`src/rtl/seq_pkg.sv`:
```
// Shared definitions for the nucleotide sequence path: base codes, packing
// geometry, packer FSM encoding and the packed-word FIFO entry layout.
package seq_pkg;

    // Two-bit nucleotide codes, identical to the generator's encoding.
    localparam logic [1:0] NT_A = 2'b00;
    localparam logic [1:0] NT_C = 2'b01;
    localparam logic [1:0] NT_G = 2'b10;
    localparam logic [1:0] NT_T = 2'b11;

    // Packing geometry: sixteen 2-bit bases fill one 32-bit word.
    localparam int BASES_PER_WORD = 16;
    localparam int WORD_W         = 32;
    localparam int SLOT_W         = 4;   // indexes a base slot inside a word
    localparam int BASES_W        = 5;   // holds 1..16

    // Packer control states.
    typedef enum logic [1:0] {
        IDLE    = 2'd0,
        COLLECT = 2'd1,
        DRAIN   = 2'd2
    } state_t;

    // One FIFO entry: {last, bases, data} = 38 bits.
    typedef struct packed {
        logic               last;
        logic [BASES_W-1:0] bases;
        logic [WORD_W-1:0]  data;
    } word_entry_t;

    // Place a base into its 2-bit slot of a partially packed word.
    function automatic logic [WORD_W-1:0] insert_base(
        input logic [WORD_W-1:0] word,
        input logic [SLOT_W-1:0] slot,
        input logic [1:0]        nt
    );
        logic [WORD_W-1:0] result;
        result = word;
        result[{slot, 1'b0} +: 2] = nt;
        return result;
    endfunction

endpackage

```
`src/rtl/seq_word_fifo.sv`:
```
// Small synchronous FIFO of packed words. Full and empty are registers
// derived from the next-state pointers, so downstream flow control never
// sees a combinational path from push/pop.
module seq_word_fifo
    import seq_pkg::*;
#(
    parameter int DEPTH = 4
) (
    input  logic        clk,
    input  logic        reset,
    input  logic        push,
    input  word_entry_t push_entry,
    input  logic        pop,
    output word_entry_t head,
    output logic        full,
    output logic        empty
);

    localparam int AW = $clog2(DEPTH);
    localparam logic [AW:0] PTR_ONE = {{AW{1'b0}}, 1'b1};

    word_entry_t mem [DEPTH];

    // Pointers carry one extra wrap bit to tell full from empty.
    logic [AW:0] wr_ptr;
    logic [AW:0] rd_ptr;
    logic [AW:0] wr_ptr_next;
    logic [AW:0] rd_ptr_next;
    logic        do_push;
    logic        do_pop;

    // A push into a full FIFO or a pop from an empty one is dropped.
    assign do_push = push && !full;
    assign do_pop  = pop && !empty;

    // Next pointer values for this cycle's accepted push and pop.
    always_comb begin
        // NOTE: defaults come first so every path assigns every output; a
        // missing branch assignment in always_comb would infer a latch.
        wr_ptr_next = wr_ptr;
        rd_ptr_next = rd_ptr;
        if (do_push) begin
            wr_ptr_next = wr_ptr + PTR_ONE;
        end
        if (do_pop) begin
            rd_ptr_next = rd_ptr + PTR_ONE;
        end
    end

    // Pointer and flag registers; flags are computed from the next pointers.
    always_ff @(posedge clk) begin
        // NOTE: sequential state uses non-blocking assignments so every
        // register samples its inputs before any of them update.
        if (reset) begin
            wr_ptr <= '0;
            rd_ptr <= '0;
            full   <= 1'b0;
            empty  <= 1'b1;
        end else begin
            wr_ptr <= wr_ptr_next;
            rd_ptr <= rd_ptr_next;
            full   <= (wr_ptr_next[AW] != rd_ptr_next[AW]) &&
                      (wr_ptr_next[AW-1:0] == rd_ptr_next[AW-1:0]);
            empty  <= (wr_ptr_next == rd_ptr_next);
        end
    end

    // Entry storage written on every accepted push.
    always_ff @(posedge clk) begin
        // NOTE: the storage array is deliberately not reset; the pointers
        // define which entries are live, and resetting a RAM costs a clear
        // port for no behavioural gain.
        if (do_push) begin
            mem[wr_ptr[AW-1:0]] <= push_entry;
        end
    end

    // Head is forced to zero while empty so stale storage never shows.
    assign head = empty ? '0 : mem[rd_ptr[AW-1:0]];

endmodule

```
`src/rtl/seq_packer.sv`:
```
// Collects a programmed-length run of 2-bit nucleotide codes, packs them
// sixteen per 32-bit word (first base in bits [1:0]) and streams the words
// out through a small FIFO with busy/done sequence status.
module seq_packer
    import seq_pkg::*;
#(
    parameter int SEQ_LEN_W  = 16,
    parameter int FIFO_DEPTH = 4
) (
    input  logic                 clk,
    input  logic                 reset,
    input  logic                 start,
    input  logic [SEQ_LEN_W-1:0] seq_len,
    input  logic [1:0]           nt_in,
    input  logic                 nt_valid,
    output logic                 nt_ready,
    output logic [WORD_W-1:0]    word_data,
    output logic [BASES_W-1:0]   word_bases,
    output logic                 word_last,
    output logic                 word_valid,
    input  logic                 word_ready,
    output logic                 busy,
    output logic                 done
);

    localparam logic [SEQ_LEN_W-1:0] LEN_ONE   = SEQ_LEN_W'(1);
    localparam logic [SLOT_W-1:0]    LAST_SLOT = SLOT_W'(BASES_PER_WORD - 1);

    state_t               state;
    logic [SEQ_LEN_W-1:0] remaining;   // bases still to accept, including the current one
    logic [SLOT_W-1:0]    slot;        // next free base slot in the pack register
    logic [WORD_W-1:0]    pack;        // word being assembled

    logic        fifo_full;
    logic        fifo_empty;
    logic        accept;
    logic        final_base;
    logic        word_end;
    logic        push;
    logic        pop;
    logic [WORD_W-1:0] merged;
    word_entry_t push_entry;
    word_entry_t head;

    // Intake handshake: only while collecting, gated by the registered full flag.
    assign nt_ready   = (state == COLLECT) && !fifo_full;
    assign accept     = nt_valid && nt_ready;

    // A word closes when its last slot fills or the sequence runs out.
    assign final_base = (remaining == LEN_ONE);
    assign word_end   = (slot == LAST_SLOT) || final_base;
    assign push       = accept && word_end;

    // The completed word includes the base accepted this cycle.
    assign merged     = insert_base(pack, slot, nt_in);

    assign push_entry.last  = final_base;
    assign push_entry.bases = {1'b0, slot} + 5'd1;
    assign push_entry.data  = merged;

    // Output stream is the FIFO head.
    assign pop        = word_valid && word_ready;
    assign word_valid = !fifo_empty;
    assign word_data  = head.data;
    assign word_bases = head.bases;
    assign word_last  = head.last;

    assign busy = (state != IDLE);

    // Sequence control: length capture, base packing and done pulse.
    always_ff @(posedge clk) begin
        if (reset) begin
            state     <= IDLE;
            remaining <= '0;
            slot      <= '0;
            pack      <= '0;
            done      <= 1'b0;
        end else begin
            done <= 1'b0;
            case (state)
                IDLE: begin
                    // A zero-length request would never finish, so it is dropped.
                    if (start && (seq_len != '0)) begin
                        state     <= COLLECT;
                        remaining <= seq_len;
                        slot      <= '0;
                        pack      <= '0;
                    end
                end

                COLLECT: begin
                    if (accept) begin
                        remaining <= remaining - LEN_ONE;
                        if (word_end) begin
                            slot <= '0;
                            pack <= '0;
                        end else begin
                            slot <= slot + 4'd1;
                            pack <= merged;
                        end
                        if (final_base) begin
                            state <= DRAIN;
                        end
                    end
                end

                DRAIN: begin
                    // The sequence ends when its final word leaves the FIFO.
                    if (pop && head.last) begin
                        done  <= 1'b1;
                        state <= IDLE;
                    end
                end

                default: begin
                    state <= IDLE;
                end
            endcase
        end
    end

    seq_word_fifo #(
        .DEPTH (FIFO_DEPTH)
    ) u_fifo (
        .clk        (clk),
        .reset      (reset),
        .push       (push),
        .push_entry (push_entry),
        .pop        (pop),
        .head       (head),
        .full       (fifo_full),
        .empty      (fifo_empty)
    );

endmodule

```
`config.mk`:
```
export PLATFORM = asap7
export DESIGN_NAME = seq_packer
export DESIGN_NICKNAME = d
export VERILOG_FILES = /design/src/rtl/seq_pkg.sv /design/src/rtl/seq_word_fifo.sv /design/src/rtl/seq_packer.sv
export SDC_FILE = /design/constraint.sdc
export NUM_CORES = 1
export LEC_CHECK = 0
export BUFFER_PORTS_ARGS = -buffer_cell BUFx2_ASAP7_75t_R
export CORE_MARGIN = 1.5
export CORE_UTILIZATION = 61
export CORNER = TC
export CTS_CLUSTER_SIZE = 28
export DETAILED_ROUTE_END_ITERATION = 10
export PLACE_DENSITY = 0.82
export SLEW_MARGIN = 20
export SYNTH_ARGS = -nofsm -noshare
export SYNTH_HDL_FRONTEND = slang
export SYNTH_SLANG_ARGS = --single-unit
```
`constraint.sdc`:
```
# times in ps, capacitances in fF
create_clock -name clk -period 390 [get_ports clk]
set_input_delay 58.5 -clock clk [delete_from_list [all_inputs] [get_ports clk]]
set_output_delay 58.5 -clock clk [all_outputs]
set_load 2 [all_outputs]
```
After elaboration in Yosys (flattened, before gate mapping)
Memories as Yosys holds them, arrays and structs flattened. A register that Yosys moved wholly into a read port is not among the register bits.
Cells that the tools add are included.
{ "totals": {"ff_bits": 63, "ram_bits": 152, "inputBits": 23, "memories": 1} }
{ "mem_list": {"columns": ["memory", "depth", "word_bits", "read_ports", "rd_ports_with_merged_regs", "write_ports", "line", "source"], "rows": [
  ["u_fifo.mem", 4, 38, 1, 1, 1, "seq_word_fifo.sv:22", "word_entry_t mem [DEPTH];"]
]} }
{ "classes": {"addsub": 6, "eq_ne": 11, "n_shift": 2, "muxes": 24, "bitwise": 1, "reduce_logical": 19} }
{ "ops": {"columns": ["operator", "n"], "rows": [
  ["$mux W32", 3],
  ["$pmux W32 S2", 1],
  ["$mux W38", 1],
  ["$bwmux W32", 1],
  ["$mux W16", 2],
  ["$pmux W16 S2", 1],
  ["$shift A2 B7 Y32 const A", 1],
  ["$shiftx A2 B7 Y32", 1],
  ["$eq A16 B1 Y1 const B", 1],
  ["$reduce_bool A16 Y1", 1],
  ["$sub A16 B1 Y16 const B", 1],
  ["$mux W4", 3],
  ["$mux W2", 5],
  ["$logic_and A1 B1 Y1", 9],
  ["$ne A2 B2 Y1 const B", 4],
  ["$pmux W4 S2", 1],
  ["$neg A5 Y7", 1],
  ["$add A3 B1 Y3 const B", 2],
  ["$mux W3", 2],
  ["$pmux W2 S3", 1],
  ["$add A4 B1 Y5 const B", 1],
  ["$add A4 B1 Y4 const B", 1],
  ["$eq A4 B4 Y1 const B", 1],
  ["$reduce_and A4 Y1", 1],
  ["other kinds (13)", 17]
]} }

Longest topological paths before layout
Gate-level depths: netlist (run 1).
{ "logic_depth": {"word_depth": 8, "ltp_mapped": 10, "mapped_depth_nobuf": 7} }

Hierarchy
A second synthesis (run 1) with hierarchy kept.
{ "hier_totals": {"cells_unflattened": 1246, "area_unflattened_um2": 154.052} }
{ "modules_own_cells": {"columns": ["mod", "instances", "cells_each", "area_per_inst_um2"], "rows": [
  ["seq_word_fifo", 1, 833, 105.107],
  ["seq_packer", 1, 413, 48.945]
]} }

Worst setup path after synthesis (run 1)
Ideal clock, no wire load.
{ "synth_path": {"kind": "reg-to-reg", "start": "register remaining[10]", "end": "register u_fifo.full", "setup_ps": 20.3, "t_arrival_ps": 314.8, "required_ps": 369.7, "slack_ps": 54.9, "stages_incl_launch_ff": 9, "path_buffers": 1, "path_cell_list": "DFFHQNx1 AND4x1 AND5x2 AOI21x1 OR4x1 BUFx2 XOR2x2 XNOR2x1 AND3x1"} }
{ "synth_via": {"elab_chain_len": 7, "elab_cells_between_ends": 8, "classes_between": "eq/ne: 3; mux: 1; reduce/logical: 4"} }
{ "synth_lines": {"columns": ["element", "line", "source"], "rows": [
  ["from (decl)", "seq_packer.sv:30", "logic [SEQ_LEN_W-1:0] remaining;"],
  ["from (signal assigned)", "seq_packer.sv:85", "remaining <= seq_len;"],
  ["from (signal assigned)", "seq_packer.sv:93", "remaining <= remaining - LEN_ONE;"],
  ["$eq A16 B1 Y1 (*)", "seq_packer.sv:50", "assign final_base = (remaining == LEN_ONE);"],
  ["$logic_or A1 B1 Y1 (*)", "seq_packer.sv:51", "assign word_end = (slot == LAST_SLOT) || final_base;"],
  ["$logic_and A1 B1 Y1 (*)", "seq_packer.sv:52", "assign push = accept && word_end;"],
  ["$logic_and A1 B1 Y1 (*)", "seq_word_fifo.sv:33", "assign do_push = push && !full;"],
  ["$mux W3 (*)", "seq_word_fifo.sv:42", "if (do_push) begin"],
  ["$eq A2 B2 Y1 or $ne A1 B1 Y1 (tied branches)", "seq_word_fifo.sv:63, seq_word_fifo.sv:62", null],
  ["$logic_and A1 B1 Y1 (*)", "seq_word_fifo.sv:62", "full <= (wr_ptr_next[AW] != rd_ptr_next[AW]) &&"],
  ["to (signal assigned)", "seq_word_fifo.sv:62", null],
  ["to (decl)", "seq_word_fifo.sv:15", "output logic full,"]
]} }
Mark *: on every way between the ends. The rest lies on a longest branch, timed or not.
A chain may end at the register's enable or synchronous reset.

==> results.yml, run 1 <==
sta:
  min_period_over_period_pct: 103.3
  period_needed_ps: 402.7
  fmax_mhz: 2483
  finalSetupTns_ps: -161.2
  hold_viol_final: 0
  maxSlewViolCount: 0
  relSlewSlack_pct: 56.45
  skew_ps: 8.243
  tightestPinTransition_ps: 139.4
  rsz0062_at_grt: "true"
  finalSetupViolations: 20
  layout_setup_ws_ps: -12.72
detailed_routing:
  drt-wirelength-per-cell_um: 2.059
  route.m3.wl_um: 1379
  highest_layer: "M5"
  ant_nets: 0
  drt-pass1-iter-count: 4
  drc: 0
  wirelength_um: 2942
  wl_m2_um: 1124
  viasPerCell: 7.512
  vias: 10730
  dr_wl_m4_um: 378
  drtIter0Drc: 207
floorplan:
  die_h_um: 19.05
  row_count: 59
  dieArea_um2: 363.0
  start_util_pct: 61.52
  ios: 65
  core_um2: 255.5
  die_x_um: 19.05
worst_hold_path:
  hp-class: "in -> reg"
  worstHoldEndpoint: "remaining[9]"
  hold_depth: 4
  hold_start: "seq_len[9]"
setup_path:
  endpoint_kind: "primary output"
  r2r_cells: 8
  worstPathArrival_ps: 344
  worst_ep_required_time_ps: 332
  cpPeakStageDelay_ps: 82
  crit_path_max_fanout: 38
  critPathKind: "reg -> out"
  cp-start-kind: "register"
  timing.rr.end: "u_fifo.mem[0][10]"
  ff2ff_setup_slack_ps: 24
  path_cells: "BUFx3 > BUFx6f > BUFx12f > NAND2x1 > OA211x2 > OA21x2 > BUFx2"
  slowest_stage: "DFFHQNx3"
  timing.rr.start: "remaining[8]"
synth:
  yosysSeqAreaShare_pct: 39.88
  avgSynthCellArea_um2: 0.1255
  synthArstFlopShare_pct: 0
  synthFlopType: "DFFHQNx1"
  yosysTopAreaCell: "DFFHQNx1"
  synth_top_area_share_pct: 39.88
  ys_seq_elements: 215
  synthTopCellsByArea: "DFFHQNx1 (40%), OA21x2 (17%), NAND2x1 (15%), OA211x2 (6.1%), BUFx2 (3.3%)"
  ys_types: 34
  synth_area_um2: 157.2
  syn-num-nets: 1275
  synthCells: 1252
  ys.warnings.count: 1
finish:
  final-seq-area_um2: 62.72
  fin_nets: 1319
  final_core_util_pct: 66.72
  drive_gt1_share_pct: 40.58
  area_delta_synth_final_pct: 8.441
  finish.instance_area_um2: 170.5
  multi_input_area_um2: 82.44
  antenna_cells: 0
  fillerInstances: 1318
placed_design:
  gp_congestion: 0.5361
  place.port_buffers: 64
  placed_cell_area_um2: 160.8
  hpwl_um: 1775
pwr:
  power_frac_clock_pct: 33.8
  p_leak_nw: 188.2
  switchingPower_uw: 365.4
  p_per_area_mw_per_mm2: 8870
  p_comb_share_pct: 15.7
  power.internal_mw: 1.146
  finalPower_mw: 1.512
  p_sw_share_pct: 24.17
  pwr-share-seq_pct: 50.5
  irDropWorstVdd_v: 0.004282
global_route:
  grt_pass1_vias: 9528
  grt_usage_pct: 9.158
  grt_pass1_wl_um: 4567
  grt_remaining_overflow: 0
  grt_max_degree: 78
job:
  cap_violations: 0
cts:
  clock-root-buffer: "BUFx4"
  cts.path.max_buffers: 3
  clk_latency_ps: 98
  cts_tree: "done"
  path_clk_slew_ps: 16
  cts.sinks: 215
  h-tree-depth: 1
  cts_buffers: 26
run_status:
  failed_checks: "negative setup slack"
  status: "finished, violations left"
-- synth_stat cells (2+ instances only) --
cell type / n
BUFx3: 16
XOR2x2: 3
AND5x1: 4
BUFx6f: 5
DFFHQNx1: 215
AOI21x1: 6
INVx1: 101
NOR2x1: 52
OR3x1: 12
NOR3x1: 3
OA211x2: 82
XNOR2x2: 5
AO221x1: 2
AO21x1: 31
OR4x1: 8
BUFx2: 72
OR5x1: 3
OAI21x1: 8
NAND2x1: 270
AND3x1: 48
OA21x2: 256
AND4x1: 11
AO32x1: 8
BUFx4f: 2
AND2x2: 19
OR2x2: 2
-- critical path, delay by kind of cell, from the launching register on --
family	cells	cell delay, ps
buf+inv	4	92
simple gates	1	14
compound gates	2	49
flops	1	82
-- cell families (layout without fill, tap and decap cells) --
family / Yosys count / count (layout) / share of synthesized area [%]
buf+inv: 198 / 257 / 7.856
xor+xnor: 9 / 9 / 0.9276
compound gates: 396 / 396 / 26.56
simple gates: 434 / 434 / 24.78
flops: 215 / 215 / 39.88
-- cells in the final DEF (no fill, tap or decap) --
master / count
OA33x2: 1
BUFx6f: 14
OR4x1: 8
AOI221x1: 1
BUFx16f: 2
NAND2x1: 265
XNOR2x1: 1
BUFx3: 29
AND4x1: 11
OA21x2: 256
AND5x2: 1
BUFx8: 25
OA211x2: 82
AND5x1: 4
OR2x2: 2
AND2x2: 19
XOR2x2: 3
AO32x1: 8
OR3x1: 12
AO21x1: 31
BUFx10: 4
AOI21x1: 6
DFFHQNx3: 1
AO221x1: 2
INVx1: 100
BUFx4f: 9
AND3x1: 48
NAND3x1: 1
AO22x1: 1
NOR3x1: 3
XNOR2x2: 5
OR5x1: 3
NOR2x1: 52
NAND2x2: 5
INVx2: 2
BUFx12f: 3
DFFHQNx1: 214
BUFx4: 3
BUFx2: 66
OAI21x1: 8
-- final cells by class --
class	instances	area share, %
Multi-Input combinational cell	839	48.36
Sequential cell	215	36.80
Timing Repair Buffer	112	6.578
Clock buffer	43	3.610
Inverter	102	2.635
Tap cell	118	2.019
-- sequential cells by signal, indices dropped and copies added (netlist names) --
name           cells
u_fifo.wr_ptr      3
slot               4
state              2
pack              32
u_fifo.empty       1
done               1
u_fifo.full        1
u_fifo.mem       152
remaining         16
u_fifo.rd_ptr      3
-- power by group through the flow --
stage	sequential (mW)	clock, mW	combinational [mW]
detailed placement	0.784	0	0.235
global placement	0.784	0	0.232
global route	0.765	0.533	0.249
finish	0.764	0.510	0.238
CTS	0.764	0.513	0.236
floorplan	0.781	0	0.212
-- through the flow --
step,setup WS [ps],cells,hold slack [ps]
after floorplan,54.91,1252,58.83
after detailed placement,33.51,1369,62.87
after CTS,-2.629,1412,0.8235
final,-12.72,1429,4.554
after global placement,36.08,1369,63.15
after global routing,-26.95,1429,1.631
-- repair_timing --
action,CTS,global route
resized for setup,14,33
setup buffers,0,7
hold buffers,0,3
gates cloned,0,7
pin swaps,1,5
hold endpoints to repair,0,3
setup endpoints to repair,34,38
-- layer usage --
metal	track usage [%]	up-vias
M7	0	-
M4	2.114	79
M3	18.28	680
M1	-	4288
M6	0	0
M2	22.53	5687
M5	1.605	0
-- how the worst max path moves through the flow --
stage / from / end / slack (ps) / cells past startpoint
6_report: u_fifo.rd_ptr[1] / word_bases[4] / -13 / 7
3_5_place_dp: seq_len[15] / remaining[8] / 34 / 9
3_3_place_gp: seq_len[7] / remaining[8] / 36 / 9
2_1_floorplan: remaining[10] / u_fifo.full / 55 / 8
4_1_cts: u_fifo.rd_ptr[1] / word_bases[3] / -3 / 5
5_1_grt: u_fifo.rd_ptr[1] / word_bases[4] / -27 / 7
(Power assumes the default switching activity.)
==> inputs of run 2 (changes only) <==
- CORE_MARGIN: 1.5 -> 1
==> results.yml, run 2 (synthesis results as in run 1) <==
run_status:
  status: "finished, violations left"
  failed_checks: "negative setup slack"
cts:
  cts.path.max_buffers: 3
  hold_buffers: 0
  h-tree-depth: 1
  clock-root-buffer: "BUFx4"
  cts.sinks: 215
  cts_buffers: 25
  clk_latency_ps: 97
  path_clk_slew_ps: 16
  cts_tree: "done"
sta:
  skew_ps: 7.500
  min_period_over_period_pct: 110.8
  fmax_mhz: 2314
  tightestPinTransition_ps: 313.1
  hold_viol_final: 0
  finalSetupViolations: 26
  finalSetupTns_ps: -711.1
  period_needed_ps: 432.1
  maxSlewViolCount: 0
  layout_setup_ws_ps: -42.06
  rsz0062_at_grt: "true"
  relSlewSlack_pct: 2.142
placed_design:
  hpwl_um: 1745
  placed_cell_area_um2: 160.7
  place.port_buffers: 64
  placed_cells: 1369
  gp_congestion: 0.5322
finish:
  finalNonFillerCells: 1428
  final_common_cell: "OA21x2"
  final-seq-area_um2: 62.72
  layout_common_cells: "OA21x2 (256), NAND2x1 (233), DFFHQNx1 (214)"
  multi_input_area_um2: 84.30
  drive_gt1_share_pct: 42.98
  largest_reg_flops: 152
  finish.instance_area_um2: 173.7
  fin_nets: 1316
  fillerInstances: 1290
  final_core_util_pct: 68.22
  area_delta_synth_final_pct: 10.51
  antenna_cells: 0
detailed_routing:
  drc: 0
  drtIter0Drc: 284
  wirelength_um: 2934
  viasPerCell: 7.659
  vias: 10940
  ant_nets: 0
  drt-pass1-iter-count: 4
  drt-wirelength-per-cell_um: 2.055
pwr:
  irDropWorstVdd_v: 0.004338
  p_per_area_mw_per_mm2: 8724
  p_leak_nw: 196.8
global_route:
  grt_usage_pct: 10.11
  grt_remaining_overflow: 0
  grt_max_degree: 77
  grt_pass1_vias: 9653
  grt_pass1_wl_um: 4481
setup_path:
  worst_ep_required_time_ps: 473
  crit_path_max_fanout: 76
  cp-start-kind: "register"
  critPathKind: "reg -> reg"
  worstPathArrival_ps: 515
  endpoint_kind: "register"
floorplan:
  dieArea_um2: 325.9
  core_um2: 254.6
  ios: 65
  start_util_pct: 61.73
  die_x_um: 18.05
  row_count: 59
  die_h_um: 18.05
job:
  cap_violations: 0
worst_hold_path:
  hp-class: "in -> reg"
## run 2: worst paths after layout
kind,startpoint,to,slack (ps),cells after the start
setup reg to reg,remaining[8],u_fifo.mem[1][29],-42,7
setup / recovery,remaining[8],u_fifo.mem[1][29],-42,7
hold reg to reg,remaining[11],remaining[11],64,1
hold / removal,seq_len[11],remaining[11],3,4
## run 2: routing by layer
layer / track usage [%] / routed length [um]
M2: 25.41 / 1148
M3: 20.15 / 1400
M4: 2.035 / 329
M5: 1.731 / 55
M6: 0 / 0
M7: 0 / 0
## run 2: cell type report
cell class	count	area share (%)
Clock buffer	43	3.425
Inverter	102	2.585
Multi-Input combinational cell	839	48.53
Sequential cell	215	36.11
Clock inverter	1	0.04197
Tap cell	118	1.981
Timing Repair Buffer	110	7.327
## run 2: critical path, cell delays in order (launching register included)
cell and delay, ps:
DFFHQNx1 63, AND4x1 40, AND5x2 44, AOI21x1 23, OR4x1 45, BUFx6f 30
NAND2x1 46, OA21x2 29
## run 2: power breakdown
group | total, mW | internal, mW | switching, mW
Sequential | 0.768 | 0.727 | 0.0405
Combinational | 0.245 | 0.139 | 0.106
Clock | 0.502 | 0.276 | 0.225
## run 2: stage by stage
| stage | hold slack [ps] | setup slack (ps) | power (mW) |
|---|---|---|---|
| after floorplan | 58.83 | 54.91 | 0.9922 |
| after global placement | 63.48 | 35.32 | 1.015 |
| after detailed placement | 62.58 | 31.45 | 1.018 |
| after CTS | 1.623 | 0.8771 | 1.502 |
| after global routing | 0.3879 | -32.31 | 1.549 |
| final | 3.464 | -42.06 | 1.515 |
## run 2: repair_timing
item | CTS | global route
gates resized for setup | 6 | 95
pin swaps | 0 | 40
setup endpoints to repair | 36 | 38
setup buffers | 0 | 3
cloned | 0 | 12
==> inputs of run 3 (changes only) <==
- HOLD_SLACK_MARGIN: not set -> 2.0
- SKIP_CTS_REPAIR_TIMING: not set -> 1
==> results.yml, run 3 (synthesis results as in run 1) <==
global_route:
  gr-usage-m2_pct: 25.44
  use_m4_pct: 1.999
  grt_max_degree: 77
  m3_usage_pct: 20.14
  grt_remaining_overflow: 0
  grt_pass1_vias: 9647
  grt_usage_pct: 10.11
  grt_pass1_wl_um: 4480
  grt.busiest_layer: "M2"
detailed_routing:
  vias: 10850
  drtIter0Drc: 277
  wirelength_um: 2931
  ant_nets: 0
  drt-wirelength-per-cell_um: 2.045
  drc: 0
  viasPerCell: 7.570
  drt-pass1-iter-count: 3
setup_path:
  cp_num_buf_inv: 3
  critPathLaunch: "u_fifo.rd_ptr[1]"
  endpoint_kind: "primary output"
  timing.rr.start: "remaining[10]"
  worst_ep_required_time_ps: 332
  timing.rr.end: "u_fifo.mem[1][34]"
  critPathCapture: "word_data[29]"
  worstPathArrival_ps: 330
  cpPeakStageDelay_ps: 85
  crit_path_max_fanout: 9
  path_depth: 6
  path_cells: "BUFx6f > BUFx10 > NAND2x1 > OA211x2 > OA21x2 > BUFx2"
  critPathKind: "reg -> out"
  ff2ff_setup_slack_ps: 13
  r2r_cells: 7
  cp-start-kind: "register"
  path_delay_family: "flip-flops"
  slowest_stage: "DFFHQNx3"
cts:
  cts.path.max_buffers: 3
  h-tree-depth: 1
  cts.sinks: 215
  clock-root-buffer: "BUFx4"
  cts_tree: "done"
  path_clk_slew_ps: 16
  clk_latency_ps: 97
  cts_buffers: 25
sta:
  hold-worst-slack_ps: 7.596
  period_needed_ps: 388.6
  fmax_mhz: 2573
  skew_ps: 7.454
  tightestPinTransition_ps: 183.7
  maxSlewViolCount: 0
  rsz0062_at_grt: "true"
  relSlewSlack_pct: 42.59
  min_period_over_period_pct: 99.64
  finalSetupTns_ps: 0
  hold_viol_final: 0
  finalSetupViolations: 0
floorplan:
  row_count: 59
  start_util_pct: 61.73
  core_um2: 254.6
  die_h_um: 18.05
  die_x_um: 18.05
  ios: 65
  dieArea_um2: 325.9
placed_design:
  hpwl_um: 1745
  placed_cells: 1369
  placed_cell_area_um2: 160.7
  place.port_buffers: 64
  gp_congestion: 0.5322
run_status:
  status: "complete, no violations"
finish:
  final-seq-area_um2: 62.72
  layout_common_cells: "OA21x2 (256), NAND2x1 (233), DFFHQNx1 (214)"
  fin_nets: 1321
  multi_input_area_um2: 84.30
  fillerInstances: 1283
  finish.instance_area_um2: 174.1
  area_delta_synth_final_pct: 10.73
  antenna_cells: 0
  finalNonFillerCells: 1433
  drive_gt1_share_pct: 43.19
  largest_reg_flops: 152
  final_common_cell: "OA21x2"
worst_hold_path:
  hp-class: "in -> reg"
pwr:
  p_per_area_mw_per_mm2: 8707
  irDropWorstVdd_v: 0.004329
  finalPower_mw: 1.516
  p_leak_nw: 197.1
job:
  cap_violations: 0
[run 3: cell count changes in the layout (fill, tap and decap cells not counted)]
cell	before	now
BUFx2	54	60
BUFx3	33	32
[run 3: worst reg2reg max path, delay by kind of cell (launching register included)]
family / cells / stage delay, ps
buffers and inverters: 1 / 41
AND/OR/NAND/NOR: 4 / 211
AO/OA/AOI/OAI: 2 / 50
flip-flops: 1 / 63
[run 3: per-stage QoR]
stage,utilization (%),worst slack [ps]
global placement,63.13,35.32
detailed placement,63.13,31.45
CTS,65.49,-16.35
finish,68.36,1.392
global route,68.36,-10.53
floorplan,-,54.91
[run 3: worst min path at each step]
stage | endpoint | cells past startpoint | from
finish | remaining[0] | 4 | seq_len[0]
global route | remaining[5] | 3 | seq_len[5]
CTS | remaining[11] | 4 | seq_len[11]
detailed placement | remaining[11] | 1 | remaining[11]
global placement | remaining[11] | 1 | remaining[11]
floorplan | remaining[11] | 1 | remaining[11]
[run 3: area by class of cell]
type                            count  area share [%]
Tap cell                          118           1.977
Sequential cell                   215           36.04
Inverter                          102           2.580
Clock inverter                      1         0.04188
Timing Repair Buffer              115           7.514
Clock buffer                       43           3.418
Multi-Input combinational cell    839           48.43
[run 3: power breakdown]
group          total (mW)  leakage [nW]  internal, mW  switching, mW
sequential          0.768          46.3         0.727         0.0405
clock               0.502          7.73         0.276          0.225
combinational       0.246           143         0.140          0.106
[run 3: metal layers]
layer	routed length, um	share of wire [%]
M2	1142	39
M3	1400	48
M4	333	11
M5	55	1.9
M6	0	0
M7	0	0
